`src/rtl/pia_display_port.sv`:
```
// Apple-1 style display consumer for MC6820 port B: captures strobed characters,
// filters/case-folds them, buffers them in a FIFO and feeds a valid/ready sink with auto-CR.
module pia_display_port #(
  parameter int unsigned DEPTH = 4,
  parameter int unsigned COLS  = 40
) (
  input  logic                      enable,
  input  logic                      reset_n,
  input  logic [7:0]                pb_data,
  input  logic                      pb_strobe,
  output logic                      pb_busy,
  output logic [6:0]                char_data,
  output logic                      char_valid,
  input  logic                      char_ready,
  output logic [$clog2(COLS)-1:0]   column,
  output logic                      overflow
);
  localparam int unsigned PTR_W = $clog2(DEPTH);
  localparam int unsigned CNT_W = PTR_W + 1;
  localparam int unsigned COL_W = $clog2(COLS);
  localparam logic [6:0]  CR    = 7'h0D;

  typedef enum logic [1:0] {IDLE, SEND, WRAP} state_e;

  state_e             state_q, state_d;
  logic               strobe_q, strobe_d;
  logic [PTR_W-1:0]   wr_ptr_q, wr_ptr_d;
  logic [PTR_W-1:0]   rd_ptr_q, rd_ptr_d;
  logic [CNT_W-1:0]   count_q, count_d;
  logic [6:0]         mem_q [DEPTH];
  logic [6:0]         mem_d [DEPTH];
  logic               busy_q, busy_d;
  logic               overflow_q, overflow_d;
  logic [6:0]         char_data_q, char_data_d;
  logic               char_valid_q, char_valid_d;
  logic [COL_W-1:0]   column_q, column_d;

  logic [6:0]         cap_char_c;
  logic               cap_valid_c;
  logic               full_c;
  logic               push_c;
  logic               pop_c;
  logic               unused_pb_msb;

  assign unused_pb_msb = pb_data[7];

  // Edge detect, filter and upper-case fold of the strobed character
  always_comb begin
    cap_char_c  = pb_data[6:0];
    cap_valid_c = 1'b0;
    if (pb_strobe && !strobe_q) begin
      if (pb_data[6:0] == CR) begin
        cap_valid_c = 1'b1;
      end else if (pb_data[6:0] >= 7'h20 && pb_data[6:0] != 7'h7F) begin
        cap_valid_c = 1'b1;
        if (pb_data[6:0] >= 7'h60) cap_char_c = pb_data[6:0] - 7'h20;
      end
    end
  end

  assign full_c = (count_q == CNT_W'(DEPTH));
  assign push_c = cap_valid_c && !full_c;
  assign pop_c  = (state_q == IDLE) && (count_q != '0);

  // FIFO bookkeeping; a full check uses the pre-pop count
  always_comb begin
    strobe_d   = pb_strobe;
    mem_d      = mem_q;
    wr_ptr_d   = wr_ptr_q;
    rd_ptr_d   = rd_ptr_q;
    count_d    = count_q;
    overflow_d = overflow_q | (cap_valid_c && full_c);
    if (push_c) begin
      mem_d[wr_ptr_q] = cap_char_c;
      wr_ptr_d        = wr_ptr_q + PTR_W'(1);
    end
    if (pop_c) rd_ptr_d = rd_ptr_q + PTR_W'(1);
    case ({push_c, pop_c})
      2'b10:   count_d = count_q + CNT_W'(1);
      2'b01:   count_d = count_q - CNT_W'(1);
      default: count_d = count_q;
    endcase
    busy_d = (count_d == CNT_W'(DEPTH));
  end

  // Output FSM: load head, hand off, insert CR at the right margin
  always_comb begin
    state_d      = state_q;
    char_data_d  = char_data_q;
    char_valid_d = char_valid_q;
    column_d     = column_q;
    case (state_q)
      IDLE: begin
        if (pop_c) begin
          char_data_d  = mem_q[rd_ptr_q];
          char_valid_d = 1'b1;
          state_d      = SEND;
        end
      end
      SEND: begin
        if (char_ready) begin
          if (char_data_q == CR) begin
            column_d     = '0;
            char_valid_d = 1'b0;
            state_d      = IDLE;
          end else if (column_q == COL_W'(COLS - 1)) begin
            column_d    = '0;
            char_data_d = CR;
            state_d     = WRAP;
          end else begin
            column_d     = column_q + COL_W'(1);
            char_valid_d = 1'b0;
            state_d      = IDLE;
          end
        end
      end
      WRAP: begin
        if (char_ready) begin
          char_valid_d = 1'b0;
          state_d      = IDLE;
        end
      end
      default: state_d = IDLE;
    endcase
  end

  always_ff @(posedge enable or negedge reset_n) begin
    if (!reset_n) begin
      state_q      <= IDLE;
      strobe_q     <= 1'b1;
      wr_ptr_q     <= '0;
      rd_ptr_q     <= '0;
      count_q      <= '0;
      busy_q       <= 1'b0;
      overflow_q   <= 1'b0;
      char_data_q  <= '0;
      char_valid_q <= 1'b0;
      column_q     <= '0;
      for (int i = 0; i < int'(DEPTH); i++) mem_q[i] <= '0;
    end else begin
      state_q      <= state_d;
      strobe_q     <= strobe_d;
      wr_ptr_q     <= wr_ptr_d;
      rd_ptr_q     <= rd_ptr_d;
      count_q      <= count_d;
      busy_q       <= busy_d;
      overflow_q   <= overflow_d;
      char_data_q  <= char_data_d;
      char_valid_q <= char_valid_d;
      column_q     <= column_d;
      mem_q        <= mem_d;
    end
  end

  assign pb_busy    = busy_q;
  assign overflow   = overflow_q;
  assign char_data  = char_data_q;
  assign char_valid = char_valid_q;
  assign column     = column_q;

endmodule

```
`config.mk`:
```
export PLATFORM = asap7
export DESIGN_NAME = pia_display_port
export DESIGN_NICKNAME = d
export VERILOG_FILES = /design/src/rtl/pia_display_port.sv
export SDC_FILE = /design/constraint.sdc
export NUM_CORES = 1
export LEC_CHECK = 0
export BUFFER_PORTS_ARGS = -buffer_cell BUFx2_ASAP7_75t_R
export CAP_MARGIN = 10
export CORE_ASPECT_RATIO = 0.75
export CORE_MARGIN = 0.75
export CORE_UTILIZATION = 45
export CORNER = BC
export DETAILED_ROUTE_END_ITERATION = 12
export RECOVER_POWER = 100
export SYNTH_ARGS = -nofsm -noshare
export SYNTH_HDL_FRONTEND = slang
export SYNTH_SLANG_ARGS = --single-unit
```
`constraint.sdc`:
```
# times in ps, capacitances in fF
create_clock -name enable -period 230 [get_ports enable]
set_input_delay 46 -clock enable [delete_from_list [all_inputs] [get_ports enable]]
set_output_delay 46 -clock enable [all_outputs]
set_load 2 [all_outputs]
```
==> results summary, run 1 <==
The internal power of the cells is 1.20 mW. The overall die area came out at 128 µm². Clock tree synthesis inserted a total of 5 buffers. TritonCTS built the clock tree. The power share of the sequential group is 39.0%. The detailed router used layers up to and including M5. The max-cap violation count came out at 0. The core region is 94.5 µm².

Counting instances, the worst hold path has a depth of 1. The number of nets still failing antenna checks after routing is 0. The combined area of the multi-input logic cells is approximately 19 µm². The initial cell density of the core is 45.6%.

The type of destination of the critical path is a register. The iteration-0 DRC count of the detailed router came out at 37. In the post-synthesis netlist, the biggest area contributors are DFFASRHQNx1_ASAP7_75t_R (47%), NAND2x1_ASAP7_75t_R (8.7%), OA21x2_ASAP7_75t_R (8.3%), AO21x1_ASAP7_75t_R (3.7%), INVx1_ASAP7_75t_R (3.3%). Between clock sinks in the finished design, the worst skew comes to 3.16 ps.

Clock tree synthesis found a total of 54 sinks. The most used flip-flop cell after synthesis is DFFASRHQNx1_ASAP7_75t_R. The synthesized area divided by synthesized cell count came out at 0.150 µm². Setup repair after global routing left no endpoint under its margin. The number of hold violations in the final report came out at 0. The clock latency at the later pin of the worst-skew pair came out at roughly 44 ps.

The synthesized instance count came out at ~290. The worst-case vdd ir drop is 11.7 mV. In this run the power spent charging and discharging nets is 0.648 mW.

The arrival time reported for the critical path endpoint came out at 245 ps. The share of the cycle needed by the critical path after routing came out at between 90% and 100%. Counting cells, the worst reg-to-reg path comes to 6. Derived from the worst setup path, the maximum achievable clock frequency is 4.69 GHz.

Detailed placement finished with a half-perimeter wire length of between 500 and 600 µm. The largest net degree at the start of global routing is 38. The sum of routed wire length over all layers came out at ~740 µm. The total number of yosys warnings is 1. The count of instances resized after the clock tree is built came out at 0. The via count of the first global-routing pass came out at 2544. The global placement routability congestion came out at ~0.54.

The transition time at the pin with the least slew margin came out at about 130 ps. The startpoint identified for the worst hold timing path is pb_strobe. The global route total overflow is 0. The combinational group share of total power came out at 49.2%. The share of synthesized area in the top cell type comes to 47.5%. The post-synthesis sequential area ratio came out at 47.5%. The flow ran to the end, and the final reports show no timing, DRC or antenna violations. The number of nets in the layout is 380. The total leakage power is 24.3 nW.

In the final routing, the length of wire on M2 measures ~340 µm. The amount of wire on M4 after detailed routing is 39 µm. The DRC violation count after routing is 0. The path with the worst hold slack has its endpoint at strobe_q. STA classifies the critical path startpoint as a register.

The critical path class is register to register. The die boundary width is 12.8 µm. The number of antenna diodes is 0.

The via density per instance came out at 6.43. The die span in y is 9.98 µm. The synthesis-to-finish area growth is 13.3%. The most common cell in the synthesized netlist is DFFASRHQNx1_ASAP7_75t_R.

The H-tree depth came out at 2. The maximum buffer depth of the clock tree is 2. In this run the critical register-to-register path is launched from count_q[1]. The tightest min-delay check is of the input port to register type. The post-synthesis cell type count came out at 35. The worst reg-to-reg setup slack is 17 ps. The routed design could run at a clock period as short as between 200 and 250 ps. The sequential cells in the finished layout cover a total of 20.5 µm². The number of hold buffers added after CTS is 0. The share of total power consumed by net switching came out at 35.1%.

Wire segments on M3 add up to about 340 µm in the final route. The routed length per placed instance came out at between 1.5 and 2 µm. By count the netlist is led by DFFASRHQNx1_ASAP7_75t_R (54), NAND2x1_ASAP7_75t_R (43), OA21x2_ASAP7_75t_R (35), INVx1_ASAP7_75t_R (33), AO21x1_ASAP7_75t_R (18). The clock edge transition at the registers on the reported setup and hold paths came out at 21 ps.

The number of fillers in the final layout came out at slightly above 500. The worst pin sits at a relative slew slack of 59.8%. The initialized floorplan defines 31 standard-cell rows. The detailed router placed 2773 vias in this run.

The number of buffer cells added on primary ports is 26. The all-layer global routing usage came out at 7.55%. The number of max-slew violations in the final report came out at 0. The final standard cell utilization of the core is roughly half. The number of optimization iterations in the first detailed-route pass came out at 3. The worst register-to-register path ends at mem_q[12].

The synthesis-stage register bit count came out at 54. The summed instance area of the synthesized netlist came out at roughly 43 µm². The fraction of registers with async set or reset after synthesis came out at 100%. The first global-routing pass estimated 1.21 mm of wire. The data required time of the critical path is approximately 260 ps. The master cell of the clock root buffer is BUFx4_ASAP7_75t_R.

In the final timing run, aggregate negative setup slack is 0 ps. The layout cell share with drive strength beyond 1 is between 30 and 40%. The part of the total power dissipated in the clock network is 11.7%. The highest net fanout along the worst path came out at 14. The areal power density over the cells is around 38000 nW/µm². The largest total area in the synthesized netlist belongs to DFFASRHQNx1_ASAP7_75t_R. The total of endpoints with negative setup slack in the final report is 0. The post-CTS setup buffer count came out at 0. The total I/O pin count came out at 28.
## stage by stage
step	std cells	hold slack, ps	power (mW)	area, µm²	setup WS (ps)
2_1_floorplan	341	20.2	1.53	45.4	27.0
3_3_place_gp	423	37.3	1.64	48.0	17.8
3_5_place_dp	423	37.5	1.65	48.0	16.3
4_1_cts	431	0.771	1.86	49.0	28.7
5_1_grt	431	0.420	1.92	48.8	14.0
6_report	431	2.20	1.85	48.8	16.6
## sequential cells by signal, summed over array words and instances (netlist names)
register / count
column: 6
count_q: 3
pb_busy: 1
char_valid: 1
wr_ptr_q: 2
strobe_q: 1
rd_ptr_q: 2
state_q: 2
mem_q: 28
char_data: 7
overflow: 1
## critical path, stage by stage, from the launching register on
cell and delay, ps:
DFFASRHQNx1_ASAP7_75t_R 52, AND2x2_ASAP7_75t_R 26, AO21x1_ASAP7_75t_R 31, OR5x1_ASAP7_75t_R 39, BUFx6f_ASAP7_75t_R 19, NAND2x1_ASAP7_75t_R 11, OA21x2_ASAP7_75t_R 17
## cell usage in the layout (no fill, tap or decap), types with 6 or more instances in the layout
cell type	n
XNOR2x2_ASAP7_75t_R	6
NAND2x1_ASAP7_75t_R	43
OA211x2_ASAP7_75t_R	7
OR3x1_ASAP7_75t_R	7
OR2x2_ASAP7_75t_R	7
OA21x2_ASAP7_75t_R	35
OAI22x1_ASAP7_75t_R	6
AO21x1_ASAP7_75t_R	19
DFFASRHQNx1_ASAP7_75t_R	54
INVx1_ASAP7_75t_R	33
AND2x2_ASAP7_75t_R	16
BUFx2_ASAP7_75t_R	28
TIEHIx1_ASAP7_75t_R	54
## how the worst max path moves through the flow
| stage | start | end | slack [ps] |
|---|---|---|---|
| 2_1_floorplan | column[0] | char_data[0] | 27 |
| 3_3_place_gp | pb_data[4] | mem_q[8] | 18 |
| 3_5_place_dp | pb_data[4] | mem_q[12] | 16 |
| 4_1_cts | count_q[1] | mem_q[13] | 29 |
| 5_1_grt | count_q[1] | mem_q[12] | 14 |
| 6_report | count_q[1] | mem_q[12] | 17 |
## layer usage
| layer | GRT usage, % | up-vias |
|---|---|---|
| M1 | - | 1072 |
| M2 | 18.9 | 1584 |
| M3 | 14.3 | 96 |
| M4 | 2.13 | 21 |
| M5 | 1.74 | 0 |
| M6 | 0 | 0 |
| M7 | 0 | - |
## cell families after synthesis
logic type,after synthesis,share of synthesized area (%)
buf+inv,50,8.83
flops,54,47.5
simple gates,96,20.6
xor+xnor,6,2.23
other cells,1,0.101
compound gates,81,20.7
## power by group through the flow
| stage | sequential, mW | combinational (mW) | clock, mW |
|---|---|---|---|
| floorplan | 0.718 | 0.816 | 0 |
| global placement | 0.732 | 0.909 | 0 |
| detailed placement | 0.733 | 0.913 | 0 |
| CTS | 0.722 | 0.916 | 0.223 |
| global route | 0.733 | 0.956 | 0.232 |
| finish | 0.720 | 0.909 | 0.217 |
## cell type report
cell class	instances	share of cell area, %
sequential	54	41.9
clock inverter	1	0.179
multi-input combinational	183	38.3
timing repair buffer	36	6.09
tap	62	3.70
inverter	34	3.08
clock buffer	7	1.88
tie	54	4.84
(Power assumes the default switching activity.)
==> run 2: changes to the inputs <==
Settings changed: BUFFER_PORTS_ARGS -buffer_cell BUFx2_ASAP7_75t_R to unset, DONT_BUFFER_PORTS set to 1.
==> results summary, run 2 (synthesis results as in run 1) <==
The flow ran to the end, and the final reports show no timing, DRC or antenna violations. The number of optimization iterations in the first detailed-route pass is 2 (-1). The total number of clock tree sinks is 54 (unchanged).

The H-tree depth came to 2 (unchanged). The max-cap violation count came out at 0 (unchanged). The largest net degree at the start of global routing came to 55 (+45%). The number of cells on the worst reg-to-reg path was 6 (unchanged).

The root buffer cell chosen for the clock tree is BUFx4_ASAP7_75t_R. The transition time at the pin with the least slew margin is 205 ps (+76.3 ps). The amount of wire on M4 after detailed routing is 58 µm (+49%).

The setup clock skew after layout is 3.33 ps (+0.170 ps). The number of nets still failing antenna checks after routing is 0 (unchanged). Setup repair after global routing left no endpoint under its margin. The number of nets in the layout is 362 (-4.7%).

The total of endpoints with negative setup slack in the final report is 0 (unchanged). The number of buffer cells added on primary ports is 0 (-100%). The number of max-slew violations in the final report came out at 0 (unchanged). The total negative setup slack came out at 0 ps (unchanged). The overall die area came to 128 µm² (unchanged). The time the final worst path needs with I/O delays and setup came out at 212 ps (-0.900 ps).

The amount of wire on M3 after detailed routing came to 335 µm (-1.2%). The start of the worst register-to-register path is count_q[1]. The worst hold slack is 1.54 ps (-0.664 ps). TritonCTS built the clock tree.

The number of fillers in the final layout is 517 (-0.39%). The DRC violation count after routing came out at 0 (unchanged). The global placement routability congestion is 0.532 (-2.0%). The initial cell density of the core is 45.6% (unchanged). The total CTS buffers came out at 5 (unchanged). The first-pass GRT wire length is 1.20 mm (-0.41%). The synthesis-to-finish area growth is 9.30%. The routed length on M2 came out at 337 µm (-0.88%). The die span in y came out at 9.98 µm (unchanged). The count of cells along the worst hold path is 1 (unchanged). The post-CTS setup buffer count is 0 (unchanged). The area after detailed placement is 45.8 µm² (-4.6%).

The HPWL reported at the end of detailed placement came out at 522 µm (-0.68%). In this run the most critical hold path is launched from pb_data[0]. Among cell families on the critical path, the largest total delay comes from simple AND/OR/NAND/NOR gates.

The buffer and inverter count on the worst path came out at 1 (unchanged). The areal power density over the cells is 37400 nW/µm² (-1.1%). The via count came out at 2764 (-0.32%). The critical path is of the register to register type. Among all stages on the critical path, the largest delay is contributed by DFFASRHQNx1_ASAP7_75t_R. The count of instances resized after the clock tree is built is 0 (unchanged). The relative max-transition margin came out at 36.0% (-24 points). The number of hold violations in the final report came out at 0 (unchanged). The register with the highest flop count is mem_q. The arrival time reported for the critical path endpoint came out at 245 ps (about the same). The total leakage power was 22.6 nW (-6.9%). The all-layer global routing usage came to 7.54% (-0.014 points). The final critical-path setup slack came out at 17.5 ps (+0.900 ps). The path type of the worst min-delay path is input port to register. The routed length per placed instance came out at 1.82 µm (+6.8%). The sum of routed wire length over all layers came to 752 µm (+2.3%). The via count of the first global-routing pass came out at 2470 (-2.9%). The worst-case vdd ir drop is 13.6 mV (+16%). The flip-flop count of the largest register after layout came out at 28 (unchanged).

The maximum buffer depth of the clock tree is 2 (unchanged). The highest net fanout along the worst path came out at 15 (+1). The layout cell share with drive strength beyond 1 is 29.3% (-3.2 points). The share of the cycle needed by the critical path after routing is 92.4% (-0.39 points).

The global route total overflow was 0 (unchanged). The post-route standard cell area excluding fillers was 47.1 µm² (-3.5%). Traced cell by cell, the critical path runs through AND2x2 > AO21x2 > OR5x1 > BUFx3 > NAND2x1 > OA21x2.

The number of rows in the core area came out at 31 (unchanged). The worst setup path is captured at a register. The clock edge transition at the registers on the reported setup and hold paths is 23 ps (about the same). The number of hold buffers added after CTS came to 4 (+4).

The biggest cell delay along the critical path came to 53 ps (about the same). The terminus of the critical flop-to-flop path is mem_q[5]. The worst reg-to-reg setup slack is 18 ps (about the same). The number of antenna diodes came out at 0 (unchanged). The clock latency at the later pin of the worst-skew pair came out at 45 ps (about the same). The area inside the core boundary came to 94.5 µm² (unchanged).

The path with the worst hold slack has its endpoint at mem_q[0]. The achievable frequency came to 4.71 GHz (+0.42%). The via density per instance came to 6.69 (+4.0%). The setup slack at placement came out at 28.2 ps (+11.9 ps). STA classifies the critical path startpoint as a register. In this run the top signal layer used is M5. The data required time of the critical path is 262 ps (about the same). The library cells used most frequently in the layout, excluding fill and tap cells, are DFFASRHQNx1_ASAP7_75t_R (54), TIEHIx1_ASAP7_75t_R (54), NAND2x1_ASAP7_75t_R (43). The die boundary width is 12.8 µm (unchanged). The total I/O pin count is 28 (unchanged). The iteration-0 DRC count of the detailed router came out at 43 (+16%).
## run 2: worst max path at each step
| stage | start | endpoint | depth (start not counted) |
|---|---|---|---|
| finish | count_q[1] | mem_q[5] | 6 |
| global route | count_q[1] | mem_q[5] | 6 |
| CTS | count_q[1] | mem_q[26] | 6 |
| detailed placement | count_q[1] | mem_q[26] | 6 |
| global placement | count_q[1] | mem_q[26] | 6 |
| floorplan | column[0] | char_data[0] | 6 |
## run 2: worst reg2reg max path, delay by kind of cell (launching register included)
family                 cells  stage delay [ps]
DFF                        1               52
and+or+nand+nor            3               80
buffers and inverters      1               24
AOI/OAI and AO/OA          2               44
## run 2: final cells by class
| class | instances | area (µm²) | area share, % |
|---|---|---|---|
| sequential | 54 | 20.5 | 43.5 |
| multi-input combinational | 183 | 18.7 | 39.7 |
| tie | 54 | 2.36 | 5.01 |
| tap | 62 | 1.81 | 3.84 |
| inverter | 34 | 1.50 | 3.19 |
| timing repair buffer | 18 | 1.49 | 3.16 |
| clock buffer | 5 | 0.510 | 1.08 |
| clock inverter | 3 | 0.248 | 0.526 |
## run 2: per-stage QoR
step	power (mW)	std cells	util (%)
3_3_place_gp	1.58	396	48.4
6_report	1.76	413	49.9
4_1_cts	1.77	408	49.6
5_1_grt	1.83	413	49.9
2_1_floorplan	1.53	341	-
3_5_place_dp	1.58	396	48.4
## run 2: report_power, final
part	switching [mW]	internal, mW
clock network	0.122	0.0609
logic	0.383	0.465
registers	0.136	0.594
## run 2: routing by layer
layer / vias to the layer above / GRT usage (%)
M5: 0 / 1.77
M6: 0 / 0
M3: 124 / 13.8
M2: 1582 / 19.1
M4: 22 / 2.38
M7: - / 0
M1: 1036 / -
==> run 3: changes to the inputs <==
Settings changed: CORE_UTILIZATION 45 to 35.
==> results summary, run 3 (synthesis results as in run 1) <==
The overall die area came out at 159 µm² (+25%). The relative max-transition margin came to 41.9% (+6.0 points). The cell with the largest stage delay on the worst path is DFFASRHQNx1_ASAP7_75t_R. The flow ran to the end, and the final reports show no timing, DRC or antenna violations. The worst setup path is launched from a register. The HPWL reported at the end of detailed placement is 515 µm (-1.4%). The die span in y is 11.1 µm (+11%). The setup slack at placement was 29.2 ps (+1.05 ps).

The number of hold buffers added after CTS is 4 (unchanged). The total CTS buffers is 5 (unchanged). The highest net fanout along the worst path came out at 14 (-1). The amount of wire on M4 after detailed routing came out at 64 µm (+10%). The routed length per placed instance is 1.80 µm (-1.1%). The part of the total power dissipated in the clock network came to 10.1% (-0.3 points).

The max-cap violation count is 0 (unchanged). The sum of routed wire length over all layers was 749 µm (-0.40%). The share of the cycle needed by the critical path after routing was 90.8% (-1.6 points). The total negative setup slack came out at 0 ps (unchanged).

The number of buffer cells added on primary ports is 0 (unchanged). The via count came out at 2705 (-2.1%). The transition time at the pin with the least slew margin came to 186 ps (-19.2 ps). The total number of clock tree sinks came out at 54 (unchanged). The critical path is of the register to register type. The total of endpoints with negative setup slack in the final report came out at 0 (unchanged). The synthesis-to-finish area growth came out at 8.80%. The worst setup path is captured at a register. The clock latency at the later pin of the worst-skew pair came out at 44 ps (about the same).

The data required time of the critical path came to 262 ps (about the same). The arrival time reported for the critical path endpoint is 241 ps (-4 ps). The final critical-path setup slack is 21.2 ps (+3.69 ps). The H-tree depth came out at 2 (unchanged). The amount of wire on M3 after detailed routing is 314 µm (-6.3%).

The number of max-slew violations in the final report came out at 0 (unchanged). The area inside the core boundary is 121 µm² (+28%). The combinational group share of total power came out at 49.1% (+0.9 points). The final standard cell utilization of the core came out at 38.8% (-11 points). The number of hold violations in the final report is 0 (unchanged). In the layout the commonest cells are DFFASRHQNx1_ASAP7_75t_R (54), TIEHIx1_ASAP7_75t_R (54), NAND2x1_ASAP7_75t_R (43). The number of nets still failing antenna checks after routing is 0 (unchanged). The signal on the critical path passes through AND2x2 > AO21x2 > OR5x1 > BUFx3 > NAND2x1 > OA21x2.

The path type of the worst min-delay path is input port to register. The post-route standard cell area excluding fillers came out at 46.9 µm² (-0.46%). The total leakage power is 22.2 nW (-1.7%).

The area taken by flip-flops and latches was 20.5 µm² (unchanged). The die boundary width is 14.3 µm (+12%). The number of optimization iterations in the first detailed-route pass came out at 3 (+1). The power share of the sequential group is 40.8% (-0.6 points). The achievable frequency came out at 4.79 GHz (+1.8%). The buffer and inverter count on the worst path came out at 1 (unchanged).

The internal power of the cells is 1.12 mW (+0.27%). The worst hold slack is 2.81 ps (+1.27 ps). The all-layer global routing usage is 6.02% (-1.5 points). The area after detailed placement is 45.9 µm² (+0.38%). The total I/O pin count is 28 (unchanged). The via density per instance came out at 6.50 (-2.8%). The largest delay contributor family on the critical path is simple AND/OR/NAND/NOR gates. The share of total power consumed by net switching is 36.1% (-0.33 points). The biggest cell delay along the critical path is 52 ps (about the same). The setup clock skew after layout came out at 2.92 ps (-0.406 ps).

The flip-flop count of the largest register after layout came out at 28 (unchanged). The combined area of the multi-input logic cells came out at 18.7 µm² (unchanged). The first-pass GRT wire length came to 1.22 mm (+1.2%). The time the final worst path needs with I/O delays and setup is 209 ps (-3.69 ps). The number of rows in the core area is 35 (+13%).

The number of antenna diodes came to 0 (unchanged). The global route total overflow was 0 (unchanged). The register with the highest flop count is mem_q.

Setup repair after global routing left no endpoint under its margin. The worst-case vdd ir drop is 6.51 mV (-52%). The layout cell share with drive strength beyond 1 is 28.3% (-1.0 points).

The routed length on M2 is 362 µm (+7.4%). The power dissipated by switching net loads came out at 0.633 mW (-1.1%). TritonCTS built the clock tree. The clock edge transition at the registers on the reported setup and hold paths came out at 21 ps (about the same). The DRC violation count after routing was 0 (unchanged). The initial cell density of the core came to 35.6% (-10 points). The via count of the first global-routing pass is 2343 (-5.1%).

The number of fillers in the final layout came to 604 (+17%). The number of nets in the layout came out at 357 (-1.4%). The global placement routability congestion came out at 0.532 (about the same). The post-CTS setup buffer count came to 0 (unchanged).

In this run the clock root is driven by a BUFx4_ASAP7_75t_R. The count of instances resized after the clock tree is built is 0 (unchanged). The iteration-0 DRC count of the detailed router came out at 75 (+74%). The areal power density over the cells is 37400 nW/µm² (+0.22%). The largest net degree at the start of global routing came out at 55 (unchanged). The maximum buffer depth of the clock tree is 2 (unchanged).
[run 3: final cells by class]
type                    count  area share, %
clock buffers               7           1.40
clock inverters             1          0.155
inverters                  34           3.20
multi-input cells         183           39.9
flip-flops and latches     54           43.7
well taps                  70           4.35
tie cells                  54           5.04
repair buffers             13           2.27
[run 3: worst paths after layout]
kind	cells past startpoint	startpoint	endpoint	slack, ps
max	6	count_q[1]	mem_q[26]	21
min	1	pb_data[6]	mem_q[27]	3
max reg2reg	6	count_q[1]	mem_q[26]	21
min reg2reg	1	overflow	overflow	38
max in group asynchronous	1	reset_n	strobe_q	123
min in group asynchronous	1	reset_n	char_data[5]	33
[run 3: metrics by stage]
step           total power [mW]  cells
3_3_place_gp               1.58    404
5_1_grt                    1.83    416
4_1_cts                    1.77    416
6_report                   1.76    416
2_1_floorplan              1.53    341
3_5_place_dp               1.59    404
[run 3: power groups by stage]
stage	Sequential, mW	Clock, mW	Combinational (mW)
after floorplan	0.718	0	0.816
after global placement	0.729	0	0.855
after detailed placement	0.729	0	0.859
after CTS	0.719	0.180	0.871
after global routing	0.729	0.190	0.908
final	0.716	0.177	0.863
[run 3: per-layer routing]
metal  GRT usage [%]  up-vias  share of wire, %
M4              2.28       11               8.5
M2              16.8     1540                48
M6                 0        0                 0
M5             0.962        0               1.1
M3              9.66      128                42
M7                 0        -                 0
M1                 -     1026                 -
